[src/rtl/uart_pkg.sv]
`default_nettype none
// ============================================================================
// Module   : uart_pkg
// Purpose  : Shared UART definitions: receive FSM state encoding,
//            oversampling constants and the parity helper.
// Ports    : none (package)
// Revision : 1.0 - initial release
// ============================================================================
package uart_pkg;

    // Receive FSM states. WAIT_IDLE parks the receiver after a framing
    // error until the line returns high, so a break is reported only once.
    typedef enum logic [2:0] {
        IDLE      = 3'd0,
        START     = 3'd1,
        DATA      = 3'd2,
        PARITY    = 3'd3,
        STOP      = 3'd4,
        WAIT_IDLE = 3'd5
    } uart_rx_state_t;

    localparam int OVERSAMPLE = 16;
    localparam int MID_SAMPLE = 7;

    // Expected parity bit for a data word of up to 9 bits. Narrower words
    // are zero-extended by the caller; zeros do not change the XOR.
    function automatic logic parity_calc(input logic [8:0] data, input logic odd);
        return (^data) ^ odd;
    endfunction

endpackage
`default_nettype wire

[src/rtl/uart_baud_tick.sv]
`default_nettype none
// ============================================================================
// Module   : uart_baud_tick
// Purpose  : Oversample tick generator. Counts 0..BAUD_DIV-1 and pulses
//            tick for one cycle at BAUD_DIV-1. clr holds the counter at 0
//            so the first tick lands a fixed distance after its release.
// Ports    : clk  in  - clock
//            rst  in  - asynchronous active-high reset
//            clr  in  - synchronous counter clear, suppresses tick
//            tick out - one-cycle oversample strobe
// Revision : 1.0 - initial release
// ============================================================================
module uart_baud_tick #(
    parameter int BAUD_DIV = 27
) (
    input  logic clk,
    input  logic rst,
    input  logic clr,
    output logic tick
);

    localparam int               CW   = (BAUD_DIV > 1) ? $clog2(BAUD_DIV) : 1;
    localparam logic [CW-1:0]    LAST = CW'(BAUD_DIV - 1);

    logic [CW-1:0] cnt;

    always_ff @(posedge clk or posedge rst) begin
        if (rst) begin
            cnt <= '0;
        end else if (clr || cnt == LAST) begin
            cnt <= '0;
        end else begin
            cnt <= cnt + 1'b1;
        end
    end

    assign tick = (cnt == LAST) && !clr;

endmodule
`default_nettype wire

[src/rtl/uart_rx_fifo_writer.sv]
`default_nettype none
// ============================================================================
// Module   : uart_rx_fifo_writer
// Purpose  : UART receiver feeding the write side of the RX async FIFO.
//            16x oversampling, framing and optional parity checking; only
//            good frames are written, frames arriving while the FIFO is
//            full are dropped and flagged as overruns.
// Ports    : wclk       in  - write-domain clock
//            wrst       in  - asynchronous active-high reset
//            rx_i       in  - asynchronous serial line (idles high)
//            wfull      in  - FIFO full flag (wclk domain)
//            winc       out - FIFO write strobe, one cycle
//            wdata      out - received word, valid with winc, held otherwise
//            frame_err  out - one-cycle pulse, stop bit sampled low
//            parity_err out - one-cycle pulse, parity mismatch
//            overrun    out - one-cycle pulse, good frame dropped (wfull)
// Revision : 1.0 - initial release
// ============================================================================
module uart_rx_fifo_writer
    import uart_pkg::*;
#(
    parameter int DATA_BITS  = 8,
    parameter int BAUD_DIV   = 27,
    parameter int PARITY_EN  = 0,
    parameter int PARITY_ODD = 0
) (
    input  logic                 wclk,
    input  logic                 wrst,
    input  logic                 rx_i,
    input  logic                 wfull,
    output logic                 winc,
    output logic [DATA_BITS-1:0] wdata,
    output logic                 frame_err,
    output logic                 parity_err,
    output logic                 overrun
);

    localparam int               BW          = (DATA_BITS > 1) ? $clog2(DATA_BITS) : 1;
    localparam logic [BW-1:0]    LAST_BIT    = BW'(DATA_BITS - 1);
    localparam logic [3:0]       SAMPLE_LAST = 4'(OVERSAMPLE - 1);
    localparam logic [3:0]       SAMPLE_MID  = 4'(MID_SAMPLE);
    localparam logic             ODD         = (PARITY_ODD != 0);

    logic                 rx_meta;
    logic                 rx_s;
    logic                 tick;
    logic                 tick_clr;
    uart_rx_state_t       state;
    logic [3:0]           sample_cnt;
    logic [BW-1:0]        bit_cnt;
    logic [DATA_BITS-1:0] shreg;
    logic                 parity_bit;

    // Two-flop synchronizer; reset to the idle (high) line level so a
    // reset release never looks like a start edge.
    always_ff @(posedge wclk or posedge wrst) begin
        if (wrst) begin
            rx_meta <= 1'b1;
            rx_s    <= 1'b1;
        end else begin
            rx_meta <= rx_i;
            rx_s    <= rx_meta;
        end
    end

    // Holding the tick counter in IDLE makes the start-bit mid-sample land
    // exactly 8 ticks after the FSM leaves IDLE.
    assign tick_clr = (state == IDLE);

    uart_baud_tick #(
        .BAUD_DIV (BAUD_DIV)
    ) u_baud_tick (
        .clk  (wclk),
        .rst  (wrst),
        .clr  (tick_clr),
        .tick (tick)
    );

    always_ff @(posedge wclk or posedge wrst) begin
        if (wrst) begin
            state      <= IDLE;
            sample_cnt <= '0;
            bit_cnt    <= '0;
            shreg      <= '0;
            parity_bit <= 1'b0;
            winc       <= 1'b0;
            wdata      <= '0;
            frame_err  <= 1'b0;
            parity_err <= 1'b0;
            overrun    <= 1'b0;
        end else begin
            winc       <= 1'b0;
            frame_err  <= 1'b0;
            parity_err <= 1'b0;
            overrun    <= 1'b0;

            if (tick) begin
                sample_cnt <= sample_cnt + 1'b1;
            end

            case (state)
                IDLE: begin
                    sample_cnt <= '0;
                    bit_cnt    <= '0;
                    if (!rx_s) begin
                        state <= START;
                    end
                end

                START: begin
                    if (tick && sample_cnt == SAMPLE_MID) begin
                        if (rx_s) begin
                            state <= IDLE;          // glitch shorter than half a bit
                        end else begin
                            sample_cnt <= '0;       // re-centre: next 15 wraps at mid-bit
                            state      <= DATA;
                        end
                    end
                end

                DATA: begin
                    if (tick && sample_cnt == SAMPLE_LAST) begin
                        shreg <= {rx_s, shreg[DATA_BITS-1:1]};
                        if (bit_cnt == LAST_BIT) begin
                            bit_cnt <= '0;
                            state   <= (PARITY_EN != 0) ? PARITY : STOP;
                        end else begin
                            bit_cnt <= bit_cnt + 1'b1;
                        end
                    end
                end

                PARITY: begin
                    if (tick && sample_cnt == SAMPLE_LAST) begin
                        parity_bit <= rx_s;
                        state      <= STOP;
                    end
                end

                STOP: begin
                    if (tick && sample_cnt == SAMPLE_LAST) begin
                        if (!rx_s) begin
                            frame_err <= 1'b1;
                            state     <= WAIT_IDLE;
                        end else if ((PARITY_EN != 0) &&
                                     (parity_bit != parity_calc(9'(shreg), ODD))) begin
                            parity_err <= 1'b1;
                            state      <= IDLE;
                        end else if (wfull) begin
                            overrun <= 1'b1;
                            state   <= IDLE;
                        end else begin
                            winc  <= 1'b1;
                            wdata <= shreg;
                            state <= IDLE;
                        end
                    end
                end

                WAIT_IDLE: begin
                    if (rx_s) begin
                        state <= IDLE;
                    end
                end

                default: state <= IDLE;
            endcase
        end
    end

endmodule
`default_nettype wire
[config.mk]
export PLATFORM = ihp-sg13g2
export DESIGN_NAME = uart_rx_fifo_writer
export DESIGN_NICKNAME = d
export VERILOG_FILES = /design/src/rtl/uart_pkg.sv /design/src/rtl/uart_baud_tick.sv /design/src/rtl/uart_rx_fifo_writer.sv
export SDC_FILE = /design/constraint.sdc
export NUM_CORES = 1
export LEC_CHECK = 0
export BUFFER_PORTS_ARGS = -buffer_cell sg13g2_buf_2
export CAP_MARGIN = 20
export CELL_PAD_IN_SITES_DETAIL_PLACEMENT = 0
export CELL_PAD_IN_SITES_GLOBAL_PLACEMENT = 1
export CORE_ASPECT_RATIO = 1.5
export CORE_MARGIN = 24
export CORE_UTILIZATION = 40
export DETAILED_ROUTE_END_ITERATION = 16
export GPL_TIMING_DRIVEN = 0
export PLACE_DENSITY_LB_ADDON = 0.1
export SLEW_MARGIN = 0
export SYNTH_ARGS = -nofsm -noshare
export SYNTH_HDL_FRONTEND = slang
export SYNTH_SLANG_ARGS = --single-unit
export TNS_END_PERCENT = 20
[constraint.sdc]
create_clock -name wclk -period 1.9 [get_ports wclk]
set_input_delay 0.19 -clock wclk [delete_from_list [all_inputs] [get_ports wclk]]
set_output_delay 0.19 -clock wclk [all_outputs]
set_load 0.01 [all_outputs]
==> impl_metrics.env, run 1 <==
export IMPL_cp_cell_sequence="and4_1 > nand4_1 > buf_4 > buf_1 > nor4_2 > mux2_1"
export IMPL_hold_viol=0
export IMPL_synth_comb_area_leader="simple AND/OR/NAND/NOR gates"
export IMPL_cp_slowest_cell="nor4_2"
export IMPL_syn_inst=146
export IMPL_slew_headroom_pct=78.8
export IMPL_status="complete, no violations"
export IMPL_syn_to_final_growth_pct=11.7
export IMPL_skew_ps=4.78
export IMPL_critPathTopFamily="simple AND/OR/NAND/NOR gates"
export IMPL_top_level_ports=16
export IMPL_maxCapViolCount=0
export IMPL_drv_fanout=0
export IMPL_post_route_period_util_pct=85.8
export IMPL_vias_per_cell=6.09
export IMPL_die_width_um=118
export IMPL_setup_viol=0
export IMPL_drt_iter0_markers=53
export IMPL_cts_buffer_depth=2
export IMPL_hold_end="rx_meta"
export IMPL_core_mm2=0.00710
export IMPL_rows=27
export IMPL_cts_tree="done"
export IMPL_reg2reg_depth=6
export IMPL_post_cts_resized=0
export IMPL_muxShareOfSynthArea_pct=11.2
export IMPL_crit_arrival_ps=1740
export IMPL_synth_compound_area_share_pct=3.46
export IMPL_synthSimpleGateAreaFrac_pct=18.6
export IMPL_first_pass_iters=4
export IMPL_reg2reg_to="wdata[4]"
export IMPL_synth_distinct_cells=29
export IMPL_drt_metal2_wl_um=2900
export IMPL_regToRegStartpoint="sample_cnt[3]"
export IMPL_hp_class="input port to flop"
export IMPL_critPathBufInv=2
export IMPL_clk_latency_ps=230
export IMPL_start_util_pct=41.4
export IMPL_tightest_slew_ps=531
export IMPL_leakage_uw=0.252
export IMPL_numPortBuffers=14
export IMPL_grt_setup_unrepaired="no"
export IMPL_fmaxAchievable_mhz=613
export IMPL_wl_metal4_um=110
export IMPL_grt_overflow_total=0
export IMPL_grt_max_degree=9
export IMPL_dp_hpwl_um=3480
export IMPL_nets=184
export IMPL_n_tap_cell=0
export IMPL_numClockSinks=36
export IMPL_startpoint_type="flop"
export IMPL_max_stage_delay_ps=470
export IMPL_cts_hold_fix_buffers=0
export IMPL_ctsRootBufferMaster="buf_4"
export IMPL_die_area_mm2=0.0181
export IMPL_ys_flop_type="dfrbpq_1"
export IMPL_postCtsSetupBuffers=0
export IMPL_yosys_top_cells_area="dfrbpq_1, mux2_1, nor2_1"
export IMPL_dp_cells=169
export IMPL_dr_max_layer_used="Metal4"
export IMPL_hold_depth=2
export IMPL_syn_nets=150
export IMPL_instances_no_fill=182
export IMPL_synth_seq_area_share_pct=60.0
export IMPL_yosysTopAreaCell="dfrbpq_1"
export IMPL_grt_use_total_pct=3.95
export IMPL_syn_avg_cell_area_um2=20.1
export IMPL_synth_xor_area_share_pct=2.96
export IMPL_drcViolationCount=0
export IMPL_ys_seq_elements=36
export IMPL_num_vias=1109
export IMPL_die_height_um=153
export IMPL_regToRegSetupSlack_ps=270
export IMPL_grt_pass1_wl_um=7520
export IMPL_cp_end_kind="flop"
export IMPL_routed_wl_um=4730
export IMPL_wl_metal3_um=1720
export IMPL_ir_drop_mv=2.40
export IMPL_slew_violations=0
export IMPL_path_class="flop to flop"
export IMPL_crit_start="sample_cnt[3]"
export IMPL_drive_gt1_share_pct=15.4
export IMPL_setup_tns_ps=0
export IMPL_ys_warn_count=1
export IMPL_synth_area_mm2=0.00294
export IMPL_hp_start="rx_i"
export IMPL_h_tree_depth=3
export IMPL_period_needed_ps=1630
export IMPL_cts_clk_slew_worst_paths_ps=40
export IMPL_p_per_area_mw_per_mm2=497
export IMPL_place_congestion=0.476
export IMPL_wl_per_cell_um=26.0
export IMPL_diodes=0
export IMPL_synth_top_cell_area_share_pct=60.0
export IMPL_fill_cells=414
export IMPL_worst_path_max_fanout=8
export IMPL_antenna_left=0
export IMPL_antenna_found_initial=0
export IMPL_cp_required_ps=2010
export IMPL_cts_made_buffers=9
export IMPL_grt_pass1_vias=1142
-- stage by stage --
| step | hold WS (ps) | power, uW | setup WS, ps | utilization (%) | instance area [um2] |
|---|---|---|---|---|---|
| detailed placement | 186 | 1280 | 236 | 44.1 | 3130 |
| floorplan | 184 | 1250 | 630 | - | 2940 |
| global route | 48.5 | 1700 | 89.8 | 46.2 | 3280 |
| finish | 64.9 | 1630 | 269 | 46.2 | 3280 |
| global placement | 184 | 1280 | 401 | 43.2 | 3070 |
| CTS | 59.4 | 1650 | 221 | 46.2 | 3280 |
-- metal layers --
layer / vias to the layer above / GRT usage (%)
Metal2: 487 / 11.7
Metal3: 22 / 4.89
Metal4: 0 / 0
Metal1: 600 / -
Metal5: - / 0
-- kinds of logic after synthesis --
family	after synthesis
other	1
buffers and inverters	16
XOR/XNOR	6
AO/OA/AOI/OAI	11
AND/OR/NAND/NOR	58
multiplexers	18
flip-flops	36
-- where the power goes --
group	switching, uW	internal [uW]
Combinational	66.0	57.6
Sequential	46.8	1100
Clock	181	180
Total	294	1340
-- cells in the final DEF, fill, tap and decap left out --
cell      instances
a21oi_1           3
a22oi_1           1
and2_1            3
and3_1            1
and4_1            1
buf_1            11
buf_2            15
buf_4            10
dfrbpq_1         36
inv_1            16
mux2_1           17
mux2_2            1
nand2_1           5
nand2b_1          4
nand3_1           6
nand3b_1          1
nand4_1           5
nor2_1           14
nor2b_1           3
nor2b_2           1
nor3_1            6
nor4_1            4
nor4_2            1
o21ai_1           7
or2_1             1
or4_1             2
tielo             1
xnor2_1           5
xor2_1            1
-- worst register-to-register path, delay by kind of cell (launching register included) --
family,cells,stage delay (ps)
flip-flops,1,230
buffers and inverters,2,240
multiplexers,1,260
AND/OR/NAND/NOR,3,770
-- registers in the layout (all words and copies together) (netlist names) --
register and flops:
rx_s 1, shreg 8, bit_cnt 3, state 3, wdata 8, overrun 1, frame_err 1, winc 1
u_baud_tick.cnt 5, rx_meta 1, sample_cnt 4
-- worst max path at each step --
stage	to	slack [ps]	depth (start not counted)
finish	wdata[4]	270	6
global route	wdata[0]	90	6
CTS	wdata[4]	220	6
detailed placement	wdata[4]	240	6
global placement	wdata[0]	400	5
floorplan	wdata[0]	630	5
-- layout make-up --
cell class | instances | area (um2) | area share, %
plain buffers | 4 | 38.1 | 1.16
clock buffers | 9 | 131 | 3.98
multi-input cells | 93 | 1070 | 32.4
flip-flops and latches | 36 | 1760 | 53.7
repair buffers | 23 | 192 | 5.86
tie cells | 1 | 7.26 | 0.221
inverters | 12 | 65.3 | 1.99
clock inverters | 4 | 21.8 | 0.663
-- cell usage after synthesis (2+ instances only) --
master	n
nand2b_1	4
nor3_1	6
and2_1	3
buf_1	2
xnor2_1	5
mux2_1	17
nor2b_1	3
nor4_1	4
dfrbpq_1	36
nand3_1	6
nand4_1	5
a21oi_1	3
o21ai_1	7
or4_1	2
inv_1	12
nand2_1	5
nor2_1	14
Note: power is estimated with default switching activity, not from simulation.
==> run 2: changes to the inputs <==
--- a/config.mk
+++ b/config.mk
@@ -5,7 +5,7 @@
 export SDC_FILE = /design/constraint.sdc
 export NUM_CORES = 1
 export LEC_CHECK = 0
-export BUFFER_PORTS_ARGS = -buffer_cell sg13g2_buf_2
+export BUFFER_PORTS_ARGS = -buffer_cell sg13g2_buf_1
 export CAP_MARGIN = 20
 export CELL_PAD_IN_SITES_DETAIL_PLACEMENT = 0
 export CELL_PAD_IN_SITES_GLOBAL_PLACEMENT = 1
==> run 2 against run 1 <==
Utilization decreased by 0.36 points. Final area shrank 0.77%. Count of clock-buffer cells in the layout did not move. Sequential share of layout area rose by 0.42 points. Power increased by 0.17%. Register-to-register slack better by 20 ps.
==> impl_metrics.env, run 2 (synthesized netlist as in run 1, its figures left out) <==
export IMPL_status="complete, no violations"
export IMPL_grt_overflow_total=0
export IMPL_hp_start="rx_i"
export IMPL_grt_max_degree=9
export IMPL_final_common_cell="dfrbpq_1"
export IMPL_post_dp_cell_area_mm2=0.00311
export IMPL_h_tree_depth=3
export IMPL_instances_no_fill=182
export IMPL_slew_headroom_pct=79.2
export IMPL_period_needed_ps=1610
export IMPL_diodes=0
export IMPL_path_class="flop to flop"
export IMPL_postCtsSetupBuffers=0
export IMPL_worst_path_max_fanout=8
export IMPL_cts_made_buffers=9
export IMPL_postLayoutCoreUtil_pct=45.9
export IMPL_mostFrequentLayoutCells="dfrbpq_1, buf_1, mux2_1"
export IMPL_tightest_slew_ps=521
export IMPL_numClockSinks=36
export IMPL_antenna_found_initial=0
export IMPL_setup_viol=0
export IMPL_die_width_um=118
export IMPL_rows=27
export IMPL_startpoint_type="flop"
export IMPL_crit_arrival_ps=1720
export IMPL_nets=184
export IMPL_multi_input_area_mm2=0.00107
export IMPL_regToRegStartpoint="sample_cnt[3]"
export IMPL_die_area_mm2=0.0181
export IMPL_fill_cells=410
export IMPL_cts_tree="done"
export IMPL_slew_violations=0
export IMPL_grt_pass1_wl_um=7540
export IMPL_routed_wl_um=4630
export IMPL_grt_pass1_vias=1174
export IMPL_cts_buffer_depth=2
export IMPL_place_congestion=0.477
export IMPL_p_per_area_mw_per_mm2=501
export IMPL_antenna_left=0
export IMPL_hold_viol=0
export IMPL_finalInstanceArea_mm2=0.00326
export IMPL_hold_end="rx_meta"
export IMPL_syn_to_final_growth_pct=10.9
export IMPL_p_seq_share_pct=70.1
export IMPL_switching_share_pct=18.2
export IMPL_pwr_share_clk_pct=22.1
export IMPL_drcViolationCount=0
export IMPL_switchingPower_uw=297
export IMPL_post_cts_resized=0
export IMPL_cp_required_ps=2010
export IMPL_top_level_ports=16
export IMPL_wl_per_cell_um=25.4
export IMPL_internal_power_uw=1340
export IMPL_drv_fanout=0
export IMPL_die_height_um=153
export IMPL_post_route_period_util_pct=84.8
export IMPL_maxCapViolCount=0
export IMPL_hold_ws_ps=62.6
export IMPL_drive_gt1_share_pct=7.69
export IMPL_skew_ps=5.37
export IMPL_leakage_uw=0.255
export IMPL_start_util_pct=41.4
export IMPL_n_tap_cell=0
export IMPL_cts_clk_slew_worst_paths_ps=40
export IMPL_core_mm2=0.00710
export IMPL_reg2reg_depth=6
export IMPL_fmaxAchievable_mhz=620
export IMPL_seq_area_mm2=0.00176
export IMPL_cts_hold_fix_buffers=0
export IMPL_ctsRootBufferMaster="buf_4"
export IMPL_top_regs="shreg (8), wdata (8), u_baud_tick.cnt (5)"
export IMPL_ir_drop_mv=4.06
export IMPL_reg2reg_to="wdata[0]"
export IMPL_cp_end_kind="flop"
export IMPL_first_pass_iters=4
export IMPL_setup_tns_ps=0
export IMPL_drt_iter0_markers=64
export IMPL_clk_latency_ps=230
export IMPL_comb_power_share_pct=7.8
export IMPL_dp_hpwl_um=3440
export IMPL_dp_cells=169
export IMPL_grt_setup_unrepaired="no"
export IMPL_hp_class="input port to flop"
export IMPL_num_vias=1145
export IMPL_vias_per_cell=6.29
export IMPL_numPortBuffers=14
export IMPL_grt_use_total_pct=3.97
export IMPL_hold_depth=2
export IMPL_regToRegSetupSlack_ps=290
run 2: cell type report:
| type | instances | area share (%) |
|---|---|---|
| sequential | 36 | 54.1 |
| multi-input combinational | 93 | 32.7 |
| timing repair buffer | 23 | 5.12 |
| clock buffer | 9 | 4.01 |
| inverter | 12 | 2.00 |
| buffer | 4 | 1.17 |
| clock inverter | 4 | 0.668 |
| tie | 1 | 0.223 |
run 2: critical path: stages, from the launching register on:
cell and delay, ps:
dfrbpq_1 230, and4_1 180, nand4_1 120, buf_4 100
buf_1 140, nor4_2 460, mux2_1 260
run 2: how the worst max path moves through the flow:
stage | startpoint | endpoint | slack (ps)
6_report | sample_cnt[3] | wdata[0] | 290
5_1_grt | sample_cnt[3] | wdata[0] | 160
4_1_cts | sample_cnt[3] | wdata[0] | 280
3_5_place_dp | sample_cnt[3] | wdata[0] | 300
3_3_place_gp | sample_cnt[3] | wdata[0] | 420
2_1_floorplan | sample_cnt[3] | wdata[0] | 630
run 2: through the flow:
step | worst slack, ps | total power, uW
global placement | 417 | 1270
finish | 288 | 1630
global route | 157 | 1700
CTS | 276 | 1650
detailed placement | 299 | 1290
floorplan | 630 | 1250
run 2: per-layer routing:
layer	global-route usage, %	wire length [um]
Metal5	0	0
Metal4	0.0774	142
Metal3	5.39	1840
Metal2	11.1	2640
run 2: power groups by stage:
stage / combinational (uW) / clock, uW / sequential (uW)
global route: 145 / 405 / 1150
finish: 127 / 361 / 1150
global placement: 119 / 0 / 1160
floorplan: 99.4 / 0 / 1150
detailed placement: 127 / 0 / 1160
CTS: 129 / 374 / 1140
==> run 3: changes to the inputs <==
==> constraint.sdc (replaced) <==
create_clock -name wclk -period 1.5 [get_ports wclk]
set_input_delay 0.15 -clock wclk [delete_from_list [all_inputs] [get_ports wclk]]
set_output_delay 0.15 -clock wclk [all_outputs]
set_load 0.01 [all_outputs]
==> run 3 against run 2 <==
Global-route usage is essentially flat. Sequential power rose by 26%. Via count up 0.52%. Final area grew 1.0%. Count of clock-buffer cells in the layout stayed put. Clock skew hardly changed. Routed wire length rose by 0.50%. Worst setup slack got worse by 190 ps. Combinational power is 27% higher. Sequential share of layout area is 0.54 points lower. First-iteration DRC count grew 9.4%. Largest power group unchanged.
==> impl_metrics.env, run 3 (synthesized netlist as in run 1, its figures left out) <==
export IMPL_status="complete, no violations"
export IMPL_regToRegStartpoint="sample_cnt[3]"
export IMPL_tightest_slew_ps=372
export IMPL_grt_use_total_pct=3.98
export IMPL_final_common_cell="dfrbpq_1"
export IMPL_antenna_found_initial=0
export IMPL_skew_ps=5.05
export IMPL_critPathTopFamily="buffers and inverters"
export IMPL_place_congestion=0.477
export IMPL_first_pass_iters=4
export IMPL_cp_end_kind="flop"
export IMPL_path_class="flop to flop"
export IMPL_setup_tns_ps=0
export IMPL_hold_end="rx_meta"
export IMPL_wl_metal3_um=1850
export IMPL_cp_cell_sequence="and4_1 > nand4_1 > buf_4 > buf_2 > nor4_1 > buf_2 > buf_4 > mux2_1"
export IMPL_slew_headroom_pct=85.1
export IMPL_instances_no_fill=183
export IMPL_cts_tree="done"
export IMPL_drcViolationCount=0
export IMPL_hp_start="rx_i"
export IMPL_die_area_mm2=0.0181
export IMPL_mostFrequentLayoutCells="dfrbpq_1, buf_1, mux2_1"
export IMPL_hp_class="input port to flop"
export IMPL_numClockSinks=36
export IMPL_clk_latency_ps=230
export IMPL_grt_overflow_total=0
export IMPL_reg2reg_to="shreg[4]"
export IMPL_hold_ws_ps=22.3
export IMPL_routed_wl_um=4650
export IMPL_antenna_left=0
export IMPL_top_regs="shreg (8), wdata (8), u_baud_tick.cnt (5)"
export IMPL_leakage_uw=0.254
export IMPL_startpoint_type="flop"
export IMPL_ctsRootBufferMaster="buf_4"
export IMPL_dr_max_layer_used="Metal4"
export IMPL_cts_made_buffers=9
export IMPL_grt_pass1_vias=1175
export IMPL_numPortBuffers=14
export IMPL_slew_violations=0
export IMPL_maxCapViolCount=0
export IMPL_hold_viol=0
export IMPL_nets=185
export IMPL_drt_iter0_markers=70
export IMPL_vias_per_cell=6.29
export IMPL_cts_clk_slew_worst_paths_ps=40
export IMPL_die_height_um=153
export IMPL_rows=27
export IMPL_post_route_period_util_pct=93.3
export IMPL_period_needed_ps=1400
export IMPL_cts_buffer_depth=2
export IMPL_start_util_pct=41.4
export IMPL_core_mm2=0.00710
export IMPL_cts_hold_fix_buffers=0
export IMPL_fmaxAchievable_mhz=715
export IMPL_num_vias=1151
export IMPL_reg2reg_depth=8
export IMPL_crit_arrival_ps=1510
export IMPL_grt_setup_unrepaired="no"
export IMPL_drt_metal2_wl_um=2660
export IMPL_max_stage_delay_ps=230
export IMPL_dp_cells=169
export IMPL_top_level_ports=16
export IMPL_postLayoutCoreUtil_pct=46.3
export IMPL_critPathBufInv=4
export IMPL_h_tree_depth=3
export IMPL_wl_per_cell_um=25.4
export IMPL_p_per_area_mw_per_mm2=629
export IMPL_die_width_um=118
export IMPL_drive_gt1_share_pct=9.29
export IMPL_setup_viol=0
export IMPL_power_total_uw=2070
export IMPL_drv_fanout=0
export IMPL_hold_depth=2
export IMPL_n_tap_cell=0
export IMPL_regToRegSetupSlack_ps=100
export IMPL_ir_drop_mv=5.14
export IMPL_syn_to_final_growth_pct=12.0
export IMPL_worst_path_max_fanout=8
export IMPL_grt_pass1_wl_um=7570
export IMPL_cp_slowest_cell="dfrbpq_1"
export IMPL_wl_metal4_um=139
export IMPL_cp_required_ps=1610
export IMPL_dp_hpwl_um=3440
export IMPL_diodes=0
export IMPL_grt_max_degree=9
[run 3: cell count changes in the layout (fill, tap and decap cells not counted)]
cell / before / now
buf_8: 0 / 1
buf_2: 1 / 2
buf_1: 25 / 23
buf_4: 10 / 11
[run 3: per-stage QoR]
stage	setup WS, ps	instance area, um2
after global routing	11.3	3290
after floorplan	230	2940
after CTS	12.0	3280
after detailed placement	-101	3110
after global placement	16.7	3040
final	101	3290
[run 3: repair_timing]
item,4_1_cts,5_1_grt
setup buffers,1,0
gates resized for setup,1,2
pin swaps,1,0
endpoints found under the setup margin,16,8
[run 3: area by class of cell]
cell class	count	area [um2]
timing repair buffer	24	200
sequential	36	1760
clock buffer	9	131
fill	411	3810
tie	1	7.26
buffer	4	38.1
clock inverter	4	21.8
inverter	12	65.3
multi-input combinational	93	1070
[run 3: worst max-delay path by stage]
stage	from	to	slack, ps	depth (start not counted)
finish	sample_cnt[3]	shreg[4]	100	8
global route	sample_cnt[3]	shreg[1]	10	8
CTS	sample_cnt[3]	shreg[0]	10	8
detailed placement	sample_cnt[3]	wdata[0]	-100	6
global placement	sample_cnt[3]	wdata[0]	20	5
floorplan	sample_cnt[3]	wdata[0]	230	5
[run 3: power breakdown]
group	switching, uW	internal [uW]
clock	228	228
combinational	88.5	72.3
sequential	59.0	1390
[run 3: per-layer routing]
layer	up-vias	track usage [%]
Metal1	607	-
Metal2	521	11.1
Metal3	23	5.41
Metal4	0	0.0774
Metal5	-	0
